==> src/rtl/uart_word_link.sv <==
// uart_word_link: parametrised UART word transceiver.
// TX serialises an 8*WORD_BYTES-bit word into back-to-back 8N1 frames,
// LSB byte first. RX rebuilds words from incoming frames, flags framing
// errors and drops partial words after an idle timeout.
// Optional build macro UART_PARITY_EN: adds an even-parity bit between the
// data and stop bits on both paths, plus the rx_parity_err strobe port.
module uart_word_link #(
  parameter int CLKS_PER_BIT    = 27,
  parameter int WORD_BYTES      = 4,
  parameter int STOP_BITS       = 1,
  parameter int RX_TIMEOUT_BITS = 20
) (
  input  logic                    clk,
  input  logic                    rst,
  input  logic [8*WORD_BYTES-1:0] i_sys_data,
  input  logic                    sys_tx_data_valid,
  output logic                    word_busy,
  output logic                    uart_tx,
  input  logic                    uart_rx,
  output logic [8*WORD_BYTES-1:0] o_sys_data,
  output logic                    sys_rx_data_valid,
  output logic                    rx_frame_err,
  output logic                    rx_timeout
`ifdef UART_PARITY_EN
  ,
  output logic                    rx_parity_err
`endif
);

  localparam int W         = 8 * WORD_BYTES;
  localparam int CW        = $clog2(CLKS_PER_BIT);
  localparam int BW        = (WORD_BYTES > 1) ? $clog2(WORD_BYTES) : 1;
  localparam int TO_CYCLES = RX_TIMEOUT_BITS * CLKS_PER_BIT;
  localparam int TW        = $clog2(TO_CYCLES + 1);

  localparam logic [CW-1:0] BIT_LAST  = CW'(CLKS_PER_BIT - 1);
  localparam logic [CW-1:0] HALF_BIT  = CW'(CLKS_PER_BIT / 2);
  localparam logic [BW-1:0] BYTE_LAST = BW'(WORD_BYTES - 1);
  localparam logic [0:0]    STOP_LAST = 1'(STOP_BITS - 1);
  localparam logic [TW-1:0] TO_LAST   = TW'(TO_CYCLES - 1);

`ifdef UART_PARITY_EN
  localparam bit PARITY_EN = 1'b1;
`else
  localparam bit PARITY_EN = 1'b0;
`endif

  typedef enum logic [2:0] {
    TX_IDLE, TX_START, TX_DATA, TX_PARITY, TX_STOP
  } tx_state_t;

  typedef enum logic [2:0] {
    RX_IDLE, RX_START, RX_DATA, RX_PARITY, RX_STOP, RX_BREAK
  } rx_state_t;

  // ---------------------------------------------------------------- TX path
  tx_state_t      tx_state, tx_state_next;
  logic [CW-1:0]  tx_clk;
  logic [2:0]     tx_bit;
  logic [2:0]     tx_bit_inc;
  logic [0:0]     tx_stop;
  logic [BW-1:0]  tx_byte;
  logic [W-1:0]   tx_word;   // current byte always sits in tx_word[7:0]
  logic           tx_tick;

  assign tx_tick    = (tx_clk == BIT_LAST);
  assign tx_bit_inc = tx_bit + 3'd1;
  assign word_busy  = (tx_state != TX_IDLE);

  // TX state register.
  always_ff @(posedge clk) begin
    // NOTE: sequential state uses non-blocking assignments so every flop
    // samples pre-edge values regardless of block ordering.
    if (rst) tx_state <= TX_IDLE;
    else     tx_state <= tx_state_next;
  end

  // TX next-state: one frame per byte, no gap between frames.
  always_comb begin
    // NOTE: default first so every path assigns it and no latch is inferred.
    tx_state_next = tx_state;
    case (tx_state)
      TX_IDLE:   if (sys_tx_data_valid) tx_state_next = TX_START;
      TX_START:  if (tx_tick) tx_state_next = TX_DATA;
      TX_DATA:   if (tx_tick && tx_bit == 3'd7)
                   tx_state_next = PARITY_EN ? TX_PARITY : TX_STOP;
      TX_PARITY: if (tx_tick) tx_state_next = TX_STOP;
      TX_STOP:   if (tx_tick && tx_stop == STOP_LAST)
                   tx_state_next = (tx_byte == BYTE_LAST) ? TX_IDLE : TX_START;
      default:   tx_state_next = TX_IDLE;
    endcase
  end

  // TX datapath: bit timer, word latch and registered line level.
  always_ff @(posedge clk) begin
    if (rst) begin
      uart_tx <= 1'b1;
      tx_clk  <= '0;
      tx_bit  <= '0;
      tx_stop <= '0;
      tx_byte <= '0;
      tx_word <= '0;
    end else begin
      if (tx_state == TX_IDLE || tx_tick) tx_clk <= '0;
      else                                tx_clk <= tx_clk + 1'b1;

      case (tx_state)
        TX_IDLE: if (sys_tx_data_valid) begin
          tx_word <= i_sys_data;
          tx_byte <= '0;
          uart_tx <= 1'b0;
        end
        TX_START: if (tx_tick) uart_tx <= tx_word[0];
        TX_DATA: if (tx_tick) begin
          tx_bit <= tx_bit_inc;
          if (tx_bit == 3'd7) uart_tx <= PARITY_EN ? ^tx_word[7:0] : 1'b1;
          else                uart_tx <= tx_word[tx_bit_inc];
        end
        TX_PARITY: if (tx_tick) uart_tx <= 1'b1;
        TX_STOP: if (tx_tick) begin
          if (tx_stop == STOP_LAST) begin
            tx_stop <= '0;
            if (tx_byte != BYTE_LAST) begin
              tx_byte <= tx_byte + 1'b1;
              tx_word <= tx_word >> 8;
              uart_tx <= 1'b0;
            end
          end else begin
            tx_stop <= tx_stop + 1'b1;
          end
        end
        default: ;
      endcase
    end
  end

  // ---------------------------------------------------------------- RX path
  logic           rx_meta, rx_sync, rx_prev;
  logic           rx_fall;
  rx_state_t      rx_state, rx_state_next;
  logic [CW-1:0]  rx_clk;
  logic [2:0]     rx_bit;
  logic [7:0]     rx_shift;
  logic [BW-1:0]  rx_k;
  logic [W-1:0]   rx_buf;
  logic [W-1:0]   rx_word_next;
  logic [TW-1:0]  rx_to_cnt;
  logic           rx_tick;
  logic           rx_par_bad;

  assign rx_fall    = rx_prev & ~rx_sync;
  assign rx_tick    = (rx_clk == BIT_LAST);
  assign rx_par_bad = (rx_state == RX_PARITY) && rx_tick && (rx_sync != ^rx_shift);

  // Synchroniser for the asynchronous serial input plus edge-detect history.
  always_ff @(posedge clk) begin
    // NOTE: two flops before any use of uart_rx; preset high so reset does
    // not look like a start bit.
    if (rst) begin
      rx_meta <= 1'b1;
      rx_sync <= 1'b1;
      rx_prev <= 1'b1;
    end else begin
      rx_meta <= uart_rx;
      rx_sync <= rx_meta;
      rx_prev <= rx_sync;
    end
  end

  // RX state register.
  always_ff @(posedge clk) begin
    if (rst) rx_state <= RX_IDLE;
    else     rx_state <= rx_state_next;
  end

  // RX next-state: half-bit start qualification, then full-bit samples.
  always_comb begin
    rx_state_next = rx_state;
    case (rx_state)
      RX_IDLE:   if (rx_fall) rx_state_next = RX_START;
      RX_START:  if (rx_clk == HALF_BIT)
                   rx_state_next = rx_sync ? RX_IDLE : RX_DATA;
      RX_DATA:   if (rx_tick && rx_bit == 3'd7)
                   rx_state_next = PARITY_EN ? RX_PARITY : RX_STOP;
      RX_PARITY: if (rx_tick) rx_state_next = rx_par_bad ? RX_BREAK : RX_STOP;
      RX_STOP:   if (rx_tick) rx_state_next = rx_sync ? RX_IDLE : RX_BREAK;
      RX_BREAK:  if (rx_sync) rx_state_next = RX_IDLE;
      default:   rx_state_next = RX_IDLE;
    endcase
  end

  // Word being assembled with the just-received byte dropped into lane k.
  always_comb begin
    rx_word_next = rx_buf;
    rx_word_next[{rx_k, 3'b000} +: 8] = rx_shift;
  end

  // RX datapath: bit timer, shifter, lane assembly, strobes and timeout.
  always_ff @(posedge clk) begin
    if (rst) begin
      rx_clk            <= '0;
      rx_bit            <= '0;
      rx_shift          <= '0;
      rx_k              <= '0;
      rx_buf            <= '0;
      rx_to_cnt         <= '0;
      o_sys_data        <= '0;
      sys_rx_data_valid <= 1'b0;
      rx_frame_err      <= 1'b0;
      rx_timeout        <= 1'b0;
    end else begin
      sys_rx_data_valid <= 1'b0;
      rx_frame_err      <= 1'b0;
      rx_timeout        <= 1'b0;

      if (rx_state == RX_IDLE || rx_state_next != rx_state || rx_tick) rx_clk <= '0;
      else                                                             rx_clk <= rx_clk + 1'b1;

      if (rx_state == RX_DATA && rx_tick) begin
        rx_shift <= {rx_sync, rx_shift[7:1]};
        rx_bit   <= rx_bit + 1'b1;
      end

      if (rx_state == RX_STOP && rx_tick) begin
        if (rx_sync) begin
          if (rx_k == BYTE_LAST) begin
            o_sys_data        <= rx_word_next;
            sys_rx_data_valid <= 1'b1;
            rx_k              <= '0;
          end else begin
            rx_buf <= rx_word_next;
            rx_k   <= rx_k + 1'b1;
          end
        end else begin
          rx_frame_err <= 1'b1;
          rx_k         <= '0;
        end
      end

      if (rx_par_bad) rx_k <= '0;

      // Idle timer only runs while a partial word is pending.
      if (rx_state != RX_IDLE || rx_k == '0) begin
        rx_to_cnt <= '0;
      end else if (rx_to_cnt == TO_LAST) begin
        rx_timeout <= 1'b1;
        rx_k       <= '0;
        rx_to_cnt  <= '0;
      end else begin
        rx_to_cnt <= rx_to_cnt + 1'b1;
      end
    end
  end

`ifdef UART_PARITY_EN
  // Parity error strobe, one cycle per rejected byte.
  always_ff @(posedge clk) begin
    if (rst) rx_parity_err <= 1'b0;
    else     rx_parity_err <= rx_par_bad;
  end
`endif

endmodule
==> config.mk <==
export PLATFORM = ihp-sg13g2
export DESIGN_NAME = uart_word_link
export DESIGN_NICKNAME = d
export VERILOG_FILES = /design/src/rtl/uart_word_link.sv
export SDC_FILE = /design/constraint.sdc
export NUM_CORES = 1
export LEC_CHECK = 0
export ABC_CLOCK_PERIOD_IN_PS = 1200
export BUFFER_PORTS_ARGS = -buffer_cell sg13g2_buf_2
export CORE_MARGIN = 20
export CORE_UTILIZATION = 52
export DETAILED_ROUTE_END_ITERATION = 10
export PLACE_DENSITY = 0.85
export RECOVER_POWER = 100
export SETUP_SLACK_MARGIN = 0.5
export SYNTH_ARGS = -nofsm -noshare
export SYNTH_HDL_FRONTEND = slang
export SYNTH_SLANG_ARGS = --single-unit
==> constraint.sdc <==
create_clock -name clk -period 1.2 [get_ports clk]
set_input_delay 0.06 -clock clk [delete_from_list [all_inputs] [get_ports clk]]
set_output_delay 0.06 -clock clk [all_outputs]
set_load 0.05 [all_outputs]
# Yosys cells after proc, flatten, opt, wreduce, memory -nomap -nowiden
# Index checks and enable logic that the tools add are counted.
# totals
regBits	148
in_bits	36
output_inout_bits	37
elab_cells	148
# classes
addsub	9
order_cmp	1
eq_ne	29
shifts	2
mux	49
bitwise_logic	5
reduce_logical	32
# ops
op	count
$mux W32	4
$pmux W32 S2	1
$mux W3	12
$bwmux W32	1
$shift A8 B7 Y32 const A	1
$shiftx A8 B7 Y32	1
$mux W2	11
$ne A2 B2 Y1 const B	10
$pmux W3 S6	1
$eq A3 B3 Y1 const B	5
$mux W1	15
$pmux W3 S5	1
$eq A3 B2 Y1 const B	4
$add A10 B1 Y10 const B	1
$add A5 B1 Y5 const B	2
$eq A10 B10 Y1 const B	1
$eq A5 B5 Y1 const B	2
$reduce_and A5 Y1	2
$reduce_and A8 Y1	1
$reduce_or A2 Y1	4
$reduce_xor A8 Y1	1
$logic_and A1 B1 Y1	7
$neg A5 Y7	1
$add A3 B1 Y3 const B	2
other kinds (22)	36

# Depth between registers and ports, before layout
# Gate-level depths: netlist (run 1).
# depth
ltp_word	10
mapped_depth	10
mapped_depth_nobuf	6

# Worst setup path before layout (run 1)
# Ideal clock, no wire load.
# synth_timing
path_kind	reg2reg
startpoint	register rx_clk[1]
endpoint	register rx_buf[10]
setup_time_ns	0.125
arrival_ns	1.221
required_ns	1.075
path_slack_ns	-0.145
stages_incl_launch_ff	10
path_buffers	3
synth_period_minus_slack_ns	1.345
path_cell_list	dfrbpq_1 > and2_1 > nand3_1 > buf_4 > nor4_2 > buf_8 > nand3b_1 > buf_4 > mux2_1 > nor2b_1
# synth_between
elab_chain_len	3
# synth_rtl
item	line	rtl
from (decl)	141	logic [CW-1:0] rx_clk;
from (signal assigned)	217	else rx_clk <= rx_clk + 1'b1;
$eq A5 B5 Y1	152	assign rx_tick = (rx_clk == BIT_LAST);
$logic_and A1 B1 Y1	224	if (rx_state == RX_STOP && rx_tick) begin
$reduce_and A3 Y1 (no source line)	n/a	
to (signal assigned)	231	rx_buf <= rx_word_next;
to (decl)	145	logic [W-1:0] rx_buf;
# Every way passes these cells.
# A chain may end at the register's enable or synchronous reset.

# Final worst setup path (run 1)
# layout_timing
startpoint	register rx_clk[0]
endpoint	register rx_buf[17]
# Same word-level chain as after synthesis.

==> results of run 1 <==
-- kinds of logic after synthesis --
family / after synthesis
flip-flops: 139
AO/OA/AOI/OAI: 80
buffers and inverters: 76
other: 1
XOR/XNOR: 31
multiplexers: 45
AND/OR/NAND/NOR: 325
-- cell usage after synthesis --
cell type	instances	area [um2]
sg13g2_a21oi_1	58	526.2
sg13g2_a22oi_1	14	151.9
sg13g2_and2_1	7	63.50
sg13g2_and3_1	2	25.40
sg13g2_and4_1	1	14.52
sg13g2_buf_1	50	362.9
sg13g2_buf_2	10	90.72
sg13g2_buf_4	5	72.58
sg13g2_buf_8	2	47.17
sg13g2_dfrbpq_1	139	6809
sg13g2_inv_1	9	48.99
sg13g2_mux2_1	45	816.5
sg13g2_nand2_1	104	754.8
sg13g2_nand2_2	1	10.89
sg13g2_nand2b_1	6	54.43
sg13g2_nand3_1	19	172.4
sg13g2_nand3b_1	6	76.20
sg13g2_nand4_1	8	87.09
sg13g2_nor2_1	99	718.5
sg13g2_nor2_2	1	10.89
sg13g2_nor2b_1	20	181.4
sg13g2_nor3_1	36	326.6
sg13g2_nor3_2	1	16.33
sg13g2_nor4_1	6	65.32
sg13g2_nor4_2	1	21.77
sg13g2_o21ai_1	8	72.58
sg13g2_or2_1	4	36.29
sg13g2_or3_1	2	25.40
sg13g2_or4_1	1	14.52
sg13g2_tiehi	1	7.258
sg13g2_xnor2_1	14	203.2
sg13g2_xor2_1	17	246.8
-- state kept, by name, indices dropped and copies added, names as in the netlist, 5 cells and up --
| signal | flops |
|---|---|
| o_sys_data | 32 |
| rx_clk | 5 |
| tx_clk | 5 |
| rx_buf | 24 |
| rx_to_cnt | 10 |
| tx_word | 32 |
| rx_shift | 8 |
-- routing by layer --
layer,part of all wire,up-vias
Metal5,0.00068,-
Metal2,0.59,3136
Metal1,-,3140
Metal4,0.078,3
Metal3,0.33,339
-- critical path, cell delays in order, from the launching register on --
cell and delay, ps:
sg13g2_dfrbpq_2 190, sg13g2_nor2_2 80, sg13g2_nand3_1 140, sg13g2_nor4_2 110, sg13g2_buf_2 130, sg13g2_nand3b_1 140, sg13g2_buf_8 130, sg13g2_mux2_1 150
sg13g2_nor2b_2 130
-- layout make-up --
type	count	area, um2
Tie cell	139	1009
Clock buffer	50	1511
Sequential cell	139	6902
Timing Repair Buffer	296	3415
Multi-Input combinational cell	481	5601
Fill cell	693	3883
Clock inverter	11	59.88
Inverter	9	50.80
-- layout by cell type (no fill, tap or decap), types with 44 or more instances in the layout --
cell type        Yosys  routed
sg13g2_dfrbpq_2      0      51
sg13g2_nor2_1       99      44
sg13g2_buf_1        50     163
sg13g2_tiehi         1     139
sg13g2_buf_8         2      68
sg13g2_dfrbpq_1    139      88
sg13g2_nor2_2        1      56
sg13g2_nand2_2       1      66
sg13g2_mux2_1       45      45
sg13g2_a21oi_2       0      46
sg13g2_buf_2        10      55
-- worst paths after layout --
check / from / to / slack, ps / depth (start not counted)
worst max register to register: rx_clk[0] / rx_buf[17] / -140 / 8
worst min-delay path: i_sys_data[6] / tx_word[6] / 20 / 4
worst min register to register: rx_meta / rx_sync / 300 / 1
worst max-delay path: rx_clk[0] / rx_buf[17] / -140 / 8
-- power by group --
| group | total, mW | internal [mW] | switching (mW) |
|---|---|---|---|
| clock network | 5.81 | 3.99 | 1.82 |
| registers | 6.44 | 6.39 | 0.0442 |
| logic | 0.642 | 0.306 | 0.336 |
| total | 12.9 | 10.7 | 2.20 |
-- stage by stage --
stage / TNS (ps) / std cells
CTS: -372.9 / 1083
global route: -7122 / 1125
finish: -4153 / 1125
detailed placement: -1341 / 933
floorplan: -1145 / 835
global placement: -765.3 / 933
-- timing repair --
| action | CTS | global route |
|---|---|---|
| pin swaps | 49 | 46 |
| setup buffers | 57 | 41 |
| hold endpoints to repair | 31 | 1 |
| gates cloned | 0 | 0 |
| endpoints found under the setup margin | 173 | 173 |
| gates resized for setup | 265 | 109 |
| hold buffers | 32 | 1 |
==> metrics.csv, run 1 <==
metric,value,unit
final instance area,0.01855,mm2
arrival time reported for the critical path endpoint,1570,ps
number of iterations in the first detailed-routing pass,5,
portion of netlist area occupied by mux cells,0.06730,
standby leakage power,433.7,nW
Metal3 demand-to-capacity share in global routing,0.1264,
final hold violation count,0,
Metal3 WL post-DR,10810,um
failing checks,"fanout limit, setup timing",
die footprint,0.03715,mm2
deepest level of the CTS H-tree,5,
run status,finished with violations,
CTS tree,done,
drt first-iter violations,453,
flip-flop and latch count after synthesis,139,
layout overhead on the synthesized area,52.88,%
Metal2 track demand over resource in global routing,0.3079,
xor and xnor area share after synthesis,0.03709,
number of clock buffers inserted by TritonCTS,49,
DRT Wirelength,32390,um
Detail Route Antenna Nets,0,
proportion of layout cells with a drive suffix above 1,0.3618,
post-detailed-route wirelength per cell,28.79,um
post-place setup slack,-68.55,ps
antenna violations before repair,0,
final RePlAce weighted congestion,0.5228,
worst slew margin relative to its limit,0.8990,
count of synthesis-stage warnings from yosys,1,
share of the yosys chip area belonging to registers,0.5613,
worst setup slack after layout,-140.0,ps
total count of max-transition violations in the final report,0,
final hold slack,23.32,ps
Worst VDD drop,0.01561,V
Metal4 Resource Use GR,0.004121,
biggest fanout along the worst timing path,8,
aggregate global-route resource usage,0.1041,
Rows,39,
worst skew pair latency,380,ps
timing-limited maximum frequency,746.3,MHz
Metal4 wirelength from detailed routing,2528,um
"CTS clk-pin slew, worst paths",30,ps
clock root buffer,sg13g2_buf_8,
net total in the final layout,1151,
Final Cycle Share,1.117,
Worst Setup Start Kind,flip-flop,
power density of the placed cells,694.8,mW/mm2
"synthesized-area fraction occupied by ao, oa, aoi and oai cells",0.06187,
Residual DRC,0,
largest family of logic cells by synthesized area,simple AND/OR/NAND/NOR gates,
antenna fix cells,0,
final clock skew,20.43,ps
number of sinks on the clock net,139,
vias in the first global route,6123,
final design utilization,0.8269,
Avg Vias per Cell,5.883,
well-tap cell count,0,
vias,6618,
max-cap violations,0,
number of placed I/O pins,73,
HPWL after detailed placement,15420,um
GRT Max-Usage Layer,Metal2,
startpoint-to-endpoint class of the critical path,flip-flop to flip-flop,
starting utilization of the core area,0.5409,
Required @ worst endpoint,1430,ps
"area fraction in and, or, nand and nor cells after synthesis",0.2206,
Horiz. Die Dim,192.8,um
cell area after technology mapping,0.01213,mm2
number of buffers inserted by port buffering,72,
minimum period implied by the final worst setup slack,1340,ps
Gate Count Post-Synth,697,
kind of capture point of the worst setup path,flip-flop,
RSZ-0062 raised after global routing,true,
wire length of the first global-routing pass,43750,um
global route overflow,0,
Worst Max-Slew Pin Slew,253.3,ps
area of placed instances,0.01434,mm2
vertical die dimension,192.8,um
Pwr Total,12.89,mW
wire length on Metal2,19040,um
max-fanout violation count,1,
largest net degree at the start of global routing,17,
largest buffer count on any clock path,3,
area of the placeable core,0.02243,mm2
Mean Syn Cell Area,17.41,um2
hold crit path type,input port to flip-flop,
# setup viols final,61,
Cell variety after synth,32,
(Power assumes the default switching activity.)
==> run 2: changes to the inputs <==
CORE_UTILIZATION = 41   (was 52)
PLACE_DENSITY = 0.71   (was 0.85)
==> run 2 against run 1 <==
The run still ends with fanout limit, setup timing unresolved. Worst hold slack worse by 13 ps. Critical path depth is 1 higher. Register-to-register slack better by 97 ps. Global-route usage is 3.0 points lower. Non-clock buffer count is 1 higher. Final cell count hardly changed. Largest power group unchanged.
==> metrics.csv, run 2 (same netlist as run 1, synthesis figures left out) <==
metric,value,unit,change
arrival time reported for the critical path endpoint,1490,ps,-80 ps
number of clock buffers inserted by TritonCTS,49,,unchanged
Worst Setup Start Kind,flip-flop,,
number of buffers inserted by port buffering,72,,unchanged
final clock skew,15.94,ps,-4.489 ps
DRT Wirelength,25720,um,-21%
Largest regs,"o_sys_data (32), tx_word (32), rx_buf (24)",,
run status,finished with violations,,
minimum setup slack among reg-to-reg paths,-40,ps,+100 ps
standby leakage power,793.8,nW,+83%
power density of the placed cells,697.4,mW/mm2,+0.37%
antenna violations before repair,0,,unchanged
Rows,44,,+13%
worst skew pair latency,370,ps,about the same
vertical die dimension,212.0,um,+10%
final hold violation count,0,,unchanged
vias,5817,,-12%
Required @ worst endpoint,1440,ps,about the same
aggregate global-route resource usage,0.07376,,-0.03038
# setup viols final,11,,-82%
vias in the first global route,5972,,-2.5%
final design utilization,0.6420,,-0.1849
failing checks,"fanout limit, setup timing",,
number of sinks on the clock net,139,,unchanged
Pwr Total,12.80,mW,-0.71%
largest buffer count on any clock path,3,,unchanged
proportion of layout cells with a drive suffix above 1,0.3313,,-0.03052
Worst Hold Path Cells,4,,unchanged
"CTS clk-pin slew, worst paths",30,ps,about the same
worst setup slack after layout,-42.88,ps,+97.11 ps
Horiz. Die Dim,212.0,um,+10%
post-detailed-route wirelength per cell,22.84,um,-21%
Worst VDD drop,0.02034,V,+30%
number of filler instances in the final layout,1319,,+90%
clock root buffer,sg13g2_buf_8,,
most frequent cells in the layout,"sg13g2_buf_1, sg13g2_tiehi, sg13g2_dfrbpq_1",,
drt first-iter violations,260,,-43%
well-tap cell count,0,,unchanged
Detail Route Antenna Nets,0,,unchanged
multi-input logic area,0.005548,mm2,-0.94%
hold crit path type,input port to flip-flop,,
max-fanout violation count,1,,unchanged
largest net degree at the start of global routing,17,,unchanged
launch instance of the worst min-delay path,rst,,
Critical R2R Capture,o_sys_data[29],,
count of cells along the worst register-to-register path,9,,+1
wire length of the first global-routing pass,38690,um,-12%
Final Cycle Share,1.036,,-0.08093
final RePlAce weighted congestion,0.5100,,-2.4%
area of the placeable core,0.02858,mm2,+27%
max-cap violations,0,,unchanged
number of iterations in the first detailed-routing pass,5,,unchanged
HPWL after detailed placement,14680,um,-4.8%
worst r2r src,rx_clk[1],,
net total in the final layout,1152,,+0.087%
timing-limited maximum frequency,804.6,MHz,+7.8%
number of placed I/O pins,73,,unchanged
RSZ-0062 raised after global routing,true,,
layout overhead on the synthesized area,51.23,%,
Avg Vias per Cell,5.166,,-12%
die footprint,0.04495,mm2,+21%
Worst Max-Slew Pin Slew,279.2,ps,+25.96 ps
total count of max-transition violations in the final report,0,,unchanged
endpoint of the worst hold path,rx_k[1],,
starting utilization of the core area,0.4245,,-0.1164
CTS tree,done,,
area occupied by registers,0.006889,mm2,-0.18%
start point of the critical path,rx_clk[1],,
antenna fix cells,0,,unchanged
Residual DRC,0,,unchanged
global route overflow,0,,unchanged
biggest fanout along the worst timing path,8,,unchanged
startpoint-to-endpoint class of the critical path,flip-flop to flip-flop,,
minimum period implied by the final worst setup slack,1243,ps,-97.11 ps
deepest level of the CTS H-tree,5,,unchanged
worst slew margin relative to its limit,0.8886,,-0.01036
kind of capture point of the worst setup path,flip-flop,,
most frequent standard cell in the layout excluding fill and tap cells,sg13g2_buf_1,,
## run 2: worst max-delay path: stages (launching register included)
cell and delay (ps):
sg13g2_dfrbpq_2 180, sg13g2_and2_1 90, sg13g2_nand3_1 110, sg13g2_nor4_2 100
sg13g2_buf_2 130, sg13g2_and3_1 150, sg13g2_buf_2 100, sg13g2_buf_8 90
sg13g2_nand2_2 60, sg13g2_a21oi_2 100
## run 2: metal layers
layer | wire length [um] | vias up | part of all wire | global-route usage
Metal1 | - | 3134 | - | -
Metal2 | 15300 | 2571 | 0.59 | 0.2000
Metal3 | 9820 | 108 | 0.38 | 0.1058
Metal4 | 590 | 4 | 0.023 | 0
Metal5 | 10 | - | 0.00039 | 0
## run 2: worst max path at each step
stage / endpoint / slack, ps / cells past startpoint
floorplan: rx_buf[10] / -90 / 9
global placement: o_sys_data[24] / -60 / 8
detailed placement: o_sys_data[27] / -90 / 8
CTS: o_sys_data[28] / -30 / 9
global route: o_sys_data[3] / -80 / 9
finish: o_sys_data[29] / -40 / 9
## run 2: metrics by stage
stage / cells / setup WS [ps] / instance area, um2 / hold WS, ps / TNS, ps
after CTS: 1094 / -30.64 / 18500 / 0.4383 / -274.1
after global routing: 1126 / -80.57 / 18350 / 7.279 / -3496
final: 1126 / -42.88 / 18350 / 9.824 / -116.9
after floorplan: 835 / -94.80 / 13830 / 165.2 / -1145
after global placement: 931 / -59.42 / 14300 / 232.8 / -1926
after detailed placement: 931 / -85.13 / 14300 / 230.7 / -2514
## run 2: layout make-up
| class | count | share of cell area |
|---|---|---|
| clock inverters | 11 | 0.003263 |
| tie cells | 139 | 0.05498 |
| multi-input cells | 481 | 0.3024 |
| clock buffers | 50 | 0.08237 |
| repair buffers | 297 | 0.1787 |
| inverters | 9 | 0.002868 |
| flip-flops and latches | 139 | 0.3755 |
## run 2: repair_timing
| item | 4_1_cts | 5_1_grt |
|---|---|---|
| gates cloned | 0 | 0 |
| setup endpoints to repair | 173 | 173 |
| setup buffers | 70 | 32 |
| gates resized for setup | 267 | 56 |
| pin swaps | 64 | 17 |
| hold buffers | 32 | 0 |
| hold endpoints to repair | 32 | 0 |
## run 2: report_power, final
part	switching (mW)	internal (mW)	total, mW
Clock	1.74	3.98	5.72
Combinational	0.320	0.322	0.642
Sequential	0.0399	6.39	6.43
==> run 3: changes to the inputs <==
BUFFER_PORTS_ARGS = -buffer_cell sg13g2_buf_4   (was -buffer_cell sg13g2_buf_2)
==> run 3 against run 2 <==
The flow still finishes with violations (fanout limit, setup timing). Sequential cell count did not move. Register-to-register slack got worse by 20 ps. Final cell count rose by 1.1%. Final area rose by 1.5%. Worst hold slack improved by 14 ps. Total power rose by 0.31%. Worst setup slack got worse by 24 ps. Maximum frequency fell by 1.9%. Routed wire length fell by 1.0%. Non-clock buffer count rose by 11. Critical path depth fell by 1. Largest cell class unchanged. Largest power group unchanged.
==> metrics.csv, run 3 (same netlist as run 1, synthesis figures left out) <==
metric,value,unit,change
run status,finished with violations,,
failing checks,"fanout limit, setup timing",,
switching part of the total,0.1604,,-0.003481
area occupied by registers,0.006893,mm2,about the same
final RePlAce weighted congestion,0.5133,,+0.65%
wire length of the first global-routing pass,38480,um,-0.54%
aggregate global-route resource usage,0.07240,,-0.001362
most frequent standard cell in the layout excluding fill and tap cells,sg13g2_buf_1,,
count of cells along the worst register-to-register path,8,,-1
Worst Max-Slew Pin Slew,274.3,ps,-4.936 ps
proportion of layout cells with a drive suffix above 1,0.3243,,-0.007008
Power Internal,10.78,mW,+0.73%
Top Layer Used,Metal4,,
Critical R2R Capture,rx_buf[23],,
timing-limited maximum frequency,789.4,MHz,-1.9%
Residual DRC,0,,unchanged
die footprint,0.04495,mm2,unchanged
drt first-iter violations,280,,+7.7%
Detail Route Antenna Nets,0,,unchanged
most frequent cells in the layout,"sg13g2_buf_1, sg13g2_tiehi, sg13g2_dfrbpq_1",,
number of buffers inserted by port buffering,72,,unchanged
Avg Vias per Cell,5.209,,+0.83%
number of sinks on the clock net,139,,unchanged
power spent charging and discharging nets,2.059,mW,-1.8%
minimum setup slack among reg-to-reg paths,-70,ps,-20 ps
vertical die dimension,212.0,um,unchanged
standby leakage power,783.5,nW,-1.3%
final design utilization,0.6515,,+0.009459
Worst VDD drop,0.01566,V,-23%
power density of the placed cells,689.4,mW/mm2,-1.1%
startpoint-to-endpoint class of the critical path,flip-flop to flip-flop,,
worst r2r src,rx_clk[3],,
CTS tree,done,,
area of the placeable core,0.02858,mm2,unchanged
worst setup slack after layout,-66.76,ps,-23.88 ps
Worst Setup Start Kind,flip-flop,,
Rows,44,,unchanged
starting utilization of the core area,0.4245,,unchanged
vias,5928,,+1.9%
Sequential Power Share,0.501,,-0.002
Horiz. Die Dim,212.0,um,unchanged
Worst Hold Path Cells,4,,unchanged
net total in the final layout,1163,,+0.95%
multi-input logic area,0.005465,mm2,-1.5%
launch instance of the worst min-delay path,i_sys_data[20],,
start point of the critical path,rx_clk[3],,
portion of total power attributed to the clock network,0.442,,-0.005
count of placed standard cells including taps,935,,+0.43%
well-tap cell count,0,,unchanged
final hold violation count,0,,unchanged
layout overhead on the synthesized area,53.46,%,
antenna violations before repair,0,,unchanged
HPWL after detailed placement,15200,um,+3.5%
total count of max-transition violations in the final report,0,,unchanged
largest net degree at the start of global routing,17,,unchanged
biggest fanout along the worst timing path,8,,unchanged
number of filler instances in the final layout,1297,,-1.7%
Largest regs,"o_sys_data (32), tx_word (32), rx_buf (24)",,
clock root buffer,sg13g2_buf_8,,
Metal3 WL post-DR,10190,um,+3.7%
RSZ-0062 raised after global routing,true,,
Required @ worst endpoint,1440,ps,about the same
Metal4 wirelength from detailed routing,635,um,+7.6%
arrival time reported for the critical path endpoint,1500,ps,about the same
endpoint of the worst hold path,tx_word[20],,
# setup viols final,72,,+61
post-layout instance count excluding filler cells,1138,,+1.1%
"CTS clk-pin slew, worst paths",30,ps,about the same
max-fanout violation count,1,,unchanged
number of placed I/O pins,73,,unchanged
final clock skew,7.372,ps,-8.572 ps
antenna fix cells,0,,unchanged
kind of capture point of the worst setup path,flip-flop,,
number of clock buffers inserted by TritonCTS,49,,unchanged
number of iterations in the first detailed-routing pass,4,,-1
minimum period implied by the final worst setup slack,1267,ps,+23.88 ps
wire length on Metal2,14640,um,-4.3%
hold crit path type,input port to flip-flop,,
worst slew margin relative to its limit,0.8906,,+0.001969
worst skew pair latency,370,ps,about the same
sum of negative setup slack,-1568,ps,-1451 ps
final hold slack,23.74,ps,+13.92 ps
Final Cycle Share,1.056,,+0.01990
vias in the first global route,6072,,+1.7%
DRT Wirelength,25460,um,-1.0%
deepest level of the CTS H-tree,5,,unchanged
post-detailed-route wirelength per cell,22.37,um,-2.1%
max-cap violations,0,,unchanged
combinational power share,0.056,,+0.006
global route overflow,0,,unchanged
largest buffer count on any clock path,3,,unchanged
==> run 3: cell count changes in the layout (fill, tap and decap cells not counted), moves of 6 or more <==
cell / previous run / this run
sg13g2_a21oi_1: 26 / 39
sg13g2_buf_8: 56 / 62
sg13g2_buf_2: 55 / 24
sg13g2_a21oi_2: 32 / 19
sg13g2_buf_4: 2 / 39
==> run 3: worst max-delay path by stage <==
stage | end | slack [ps] | cells after the start
global route | rx_buf[23] | -160 | 8
floorplan | rx_buf[10] | -90 | 9
global placement | o_sys_data[25] | -80 | 8
finish | rx_buf[23] | -70 | 8
CTS | rx_buf[23] | -70 | 8
detailed placement | o_sys_data[24] | -170 | 8
==> run 3: critical path: stages (launching register included) <==
cell,delay [ps]
sg13g2_dfrbpq_1,180
sg13g2_and2_1,100
sg13g2_nand3_1,130
sg13g2_nor4_2,140
sg13g2_buf_2,130
sg13g2_nand3b_1,90
sg13g2_buf_4,120
sg13g2_mux2_1,150
sg13g2_nor2b_1,100
==> run 3: final cells by class <==
cell class | count | share of cell area
tie | 139 | 0.05418
clock buffer | 51 | 0.08156
clock inverter | 11 | 0.003216
timing repair buffer | 308 | 0.1945
inverter | 9 | 0.002826
multi-input combinational | 481 | 0.2935
sequential | 139 | 0.3702
==> run 3: metal layers <==
metal | global-route usage | up-vias
Metal2 | 0.1885 | 2642
Metal4 | 0.001678 | 0
Metal5 | 0 | -
Metal3 | 0.1087 | 114
Metal1 | - | 3172
==> run 3: power by group through the flow <==
stage               logic, mW  registers (mW)  clock network (mW)
finish                  0.724            6.44                5.68
CTS                     0.632            6.43                5.73
floorplan               0.312            6.46                   0
global route            0.781            6.44                5.97
global placement        0.418            6.46                   0
detailed placement      0.423            6.47                   0
==> run 3: what timing repair did <==
action,in CTS,in global routing
gates resized for setup,213,49
hold buffers,31,0
pin swaps,48,36
setup buffers,75,35
hold endpoints to repair,36,0
setup endpoints to repair,173,173
==> run 3: stage by stage <==
| step | cell area, um2 | setup WS [ps] | total power [mW] |
|---|---|---|---|
| after floorplan | 13830 | -94.80 | 6.772 |
| final | 18620 | -66.76 | 12.84 |
| after global placement | 14780 | -76.20 | 6.882 |
| after CTS | 18710 | -70.78 | 12.79 |
| after detailed placement | 14780 | -168.1 | 6.891 |
| after global routing | 18620 | -157.4 | 13.19 |
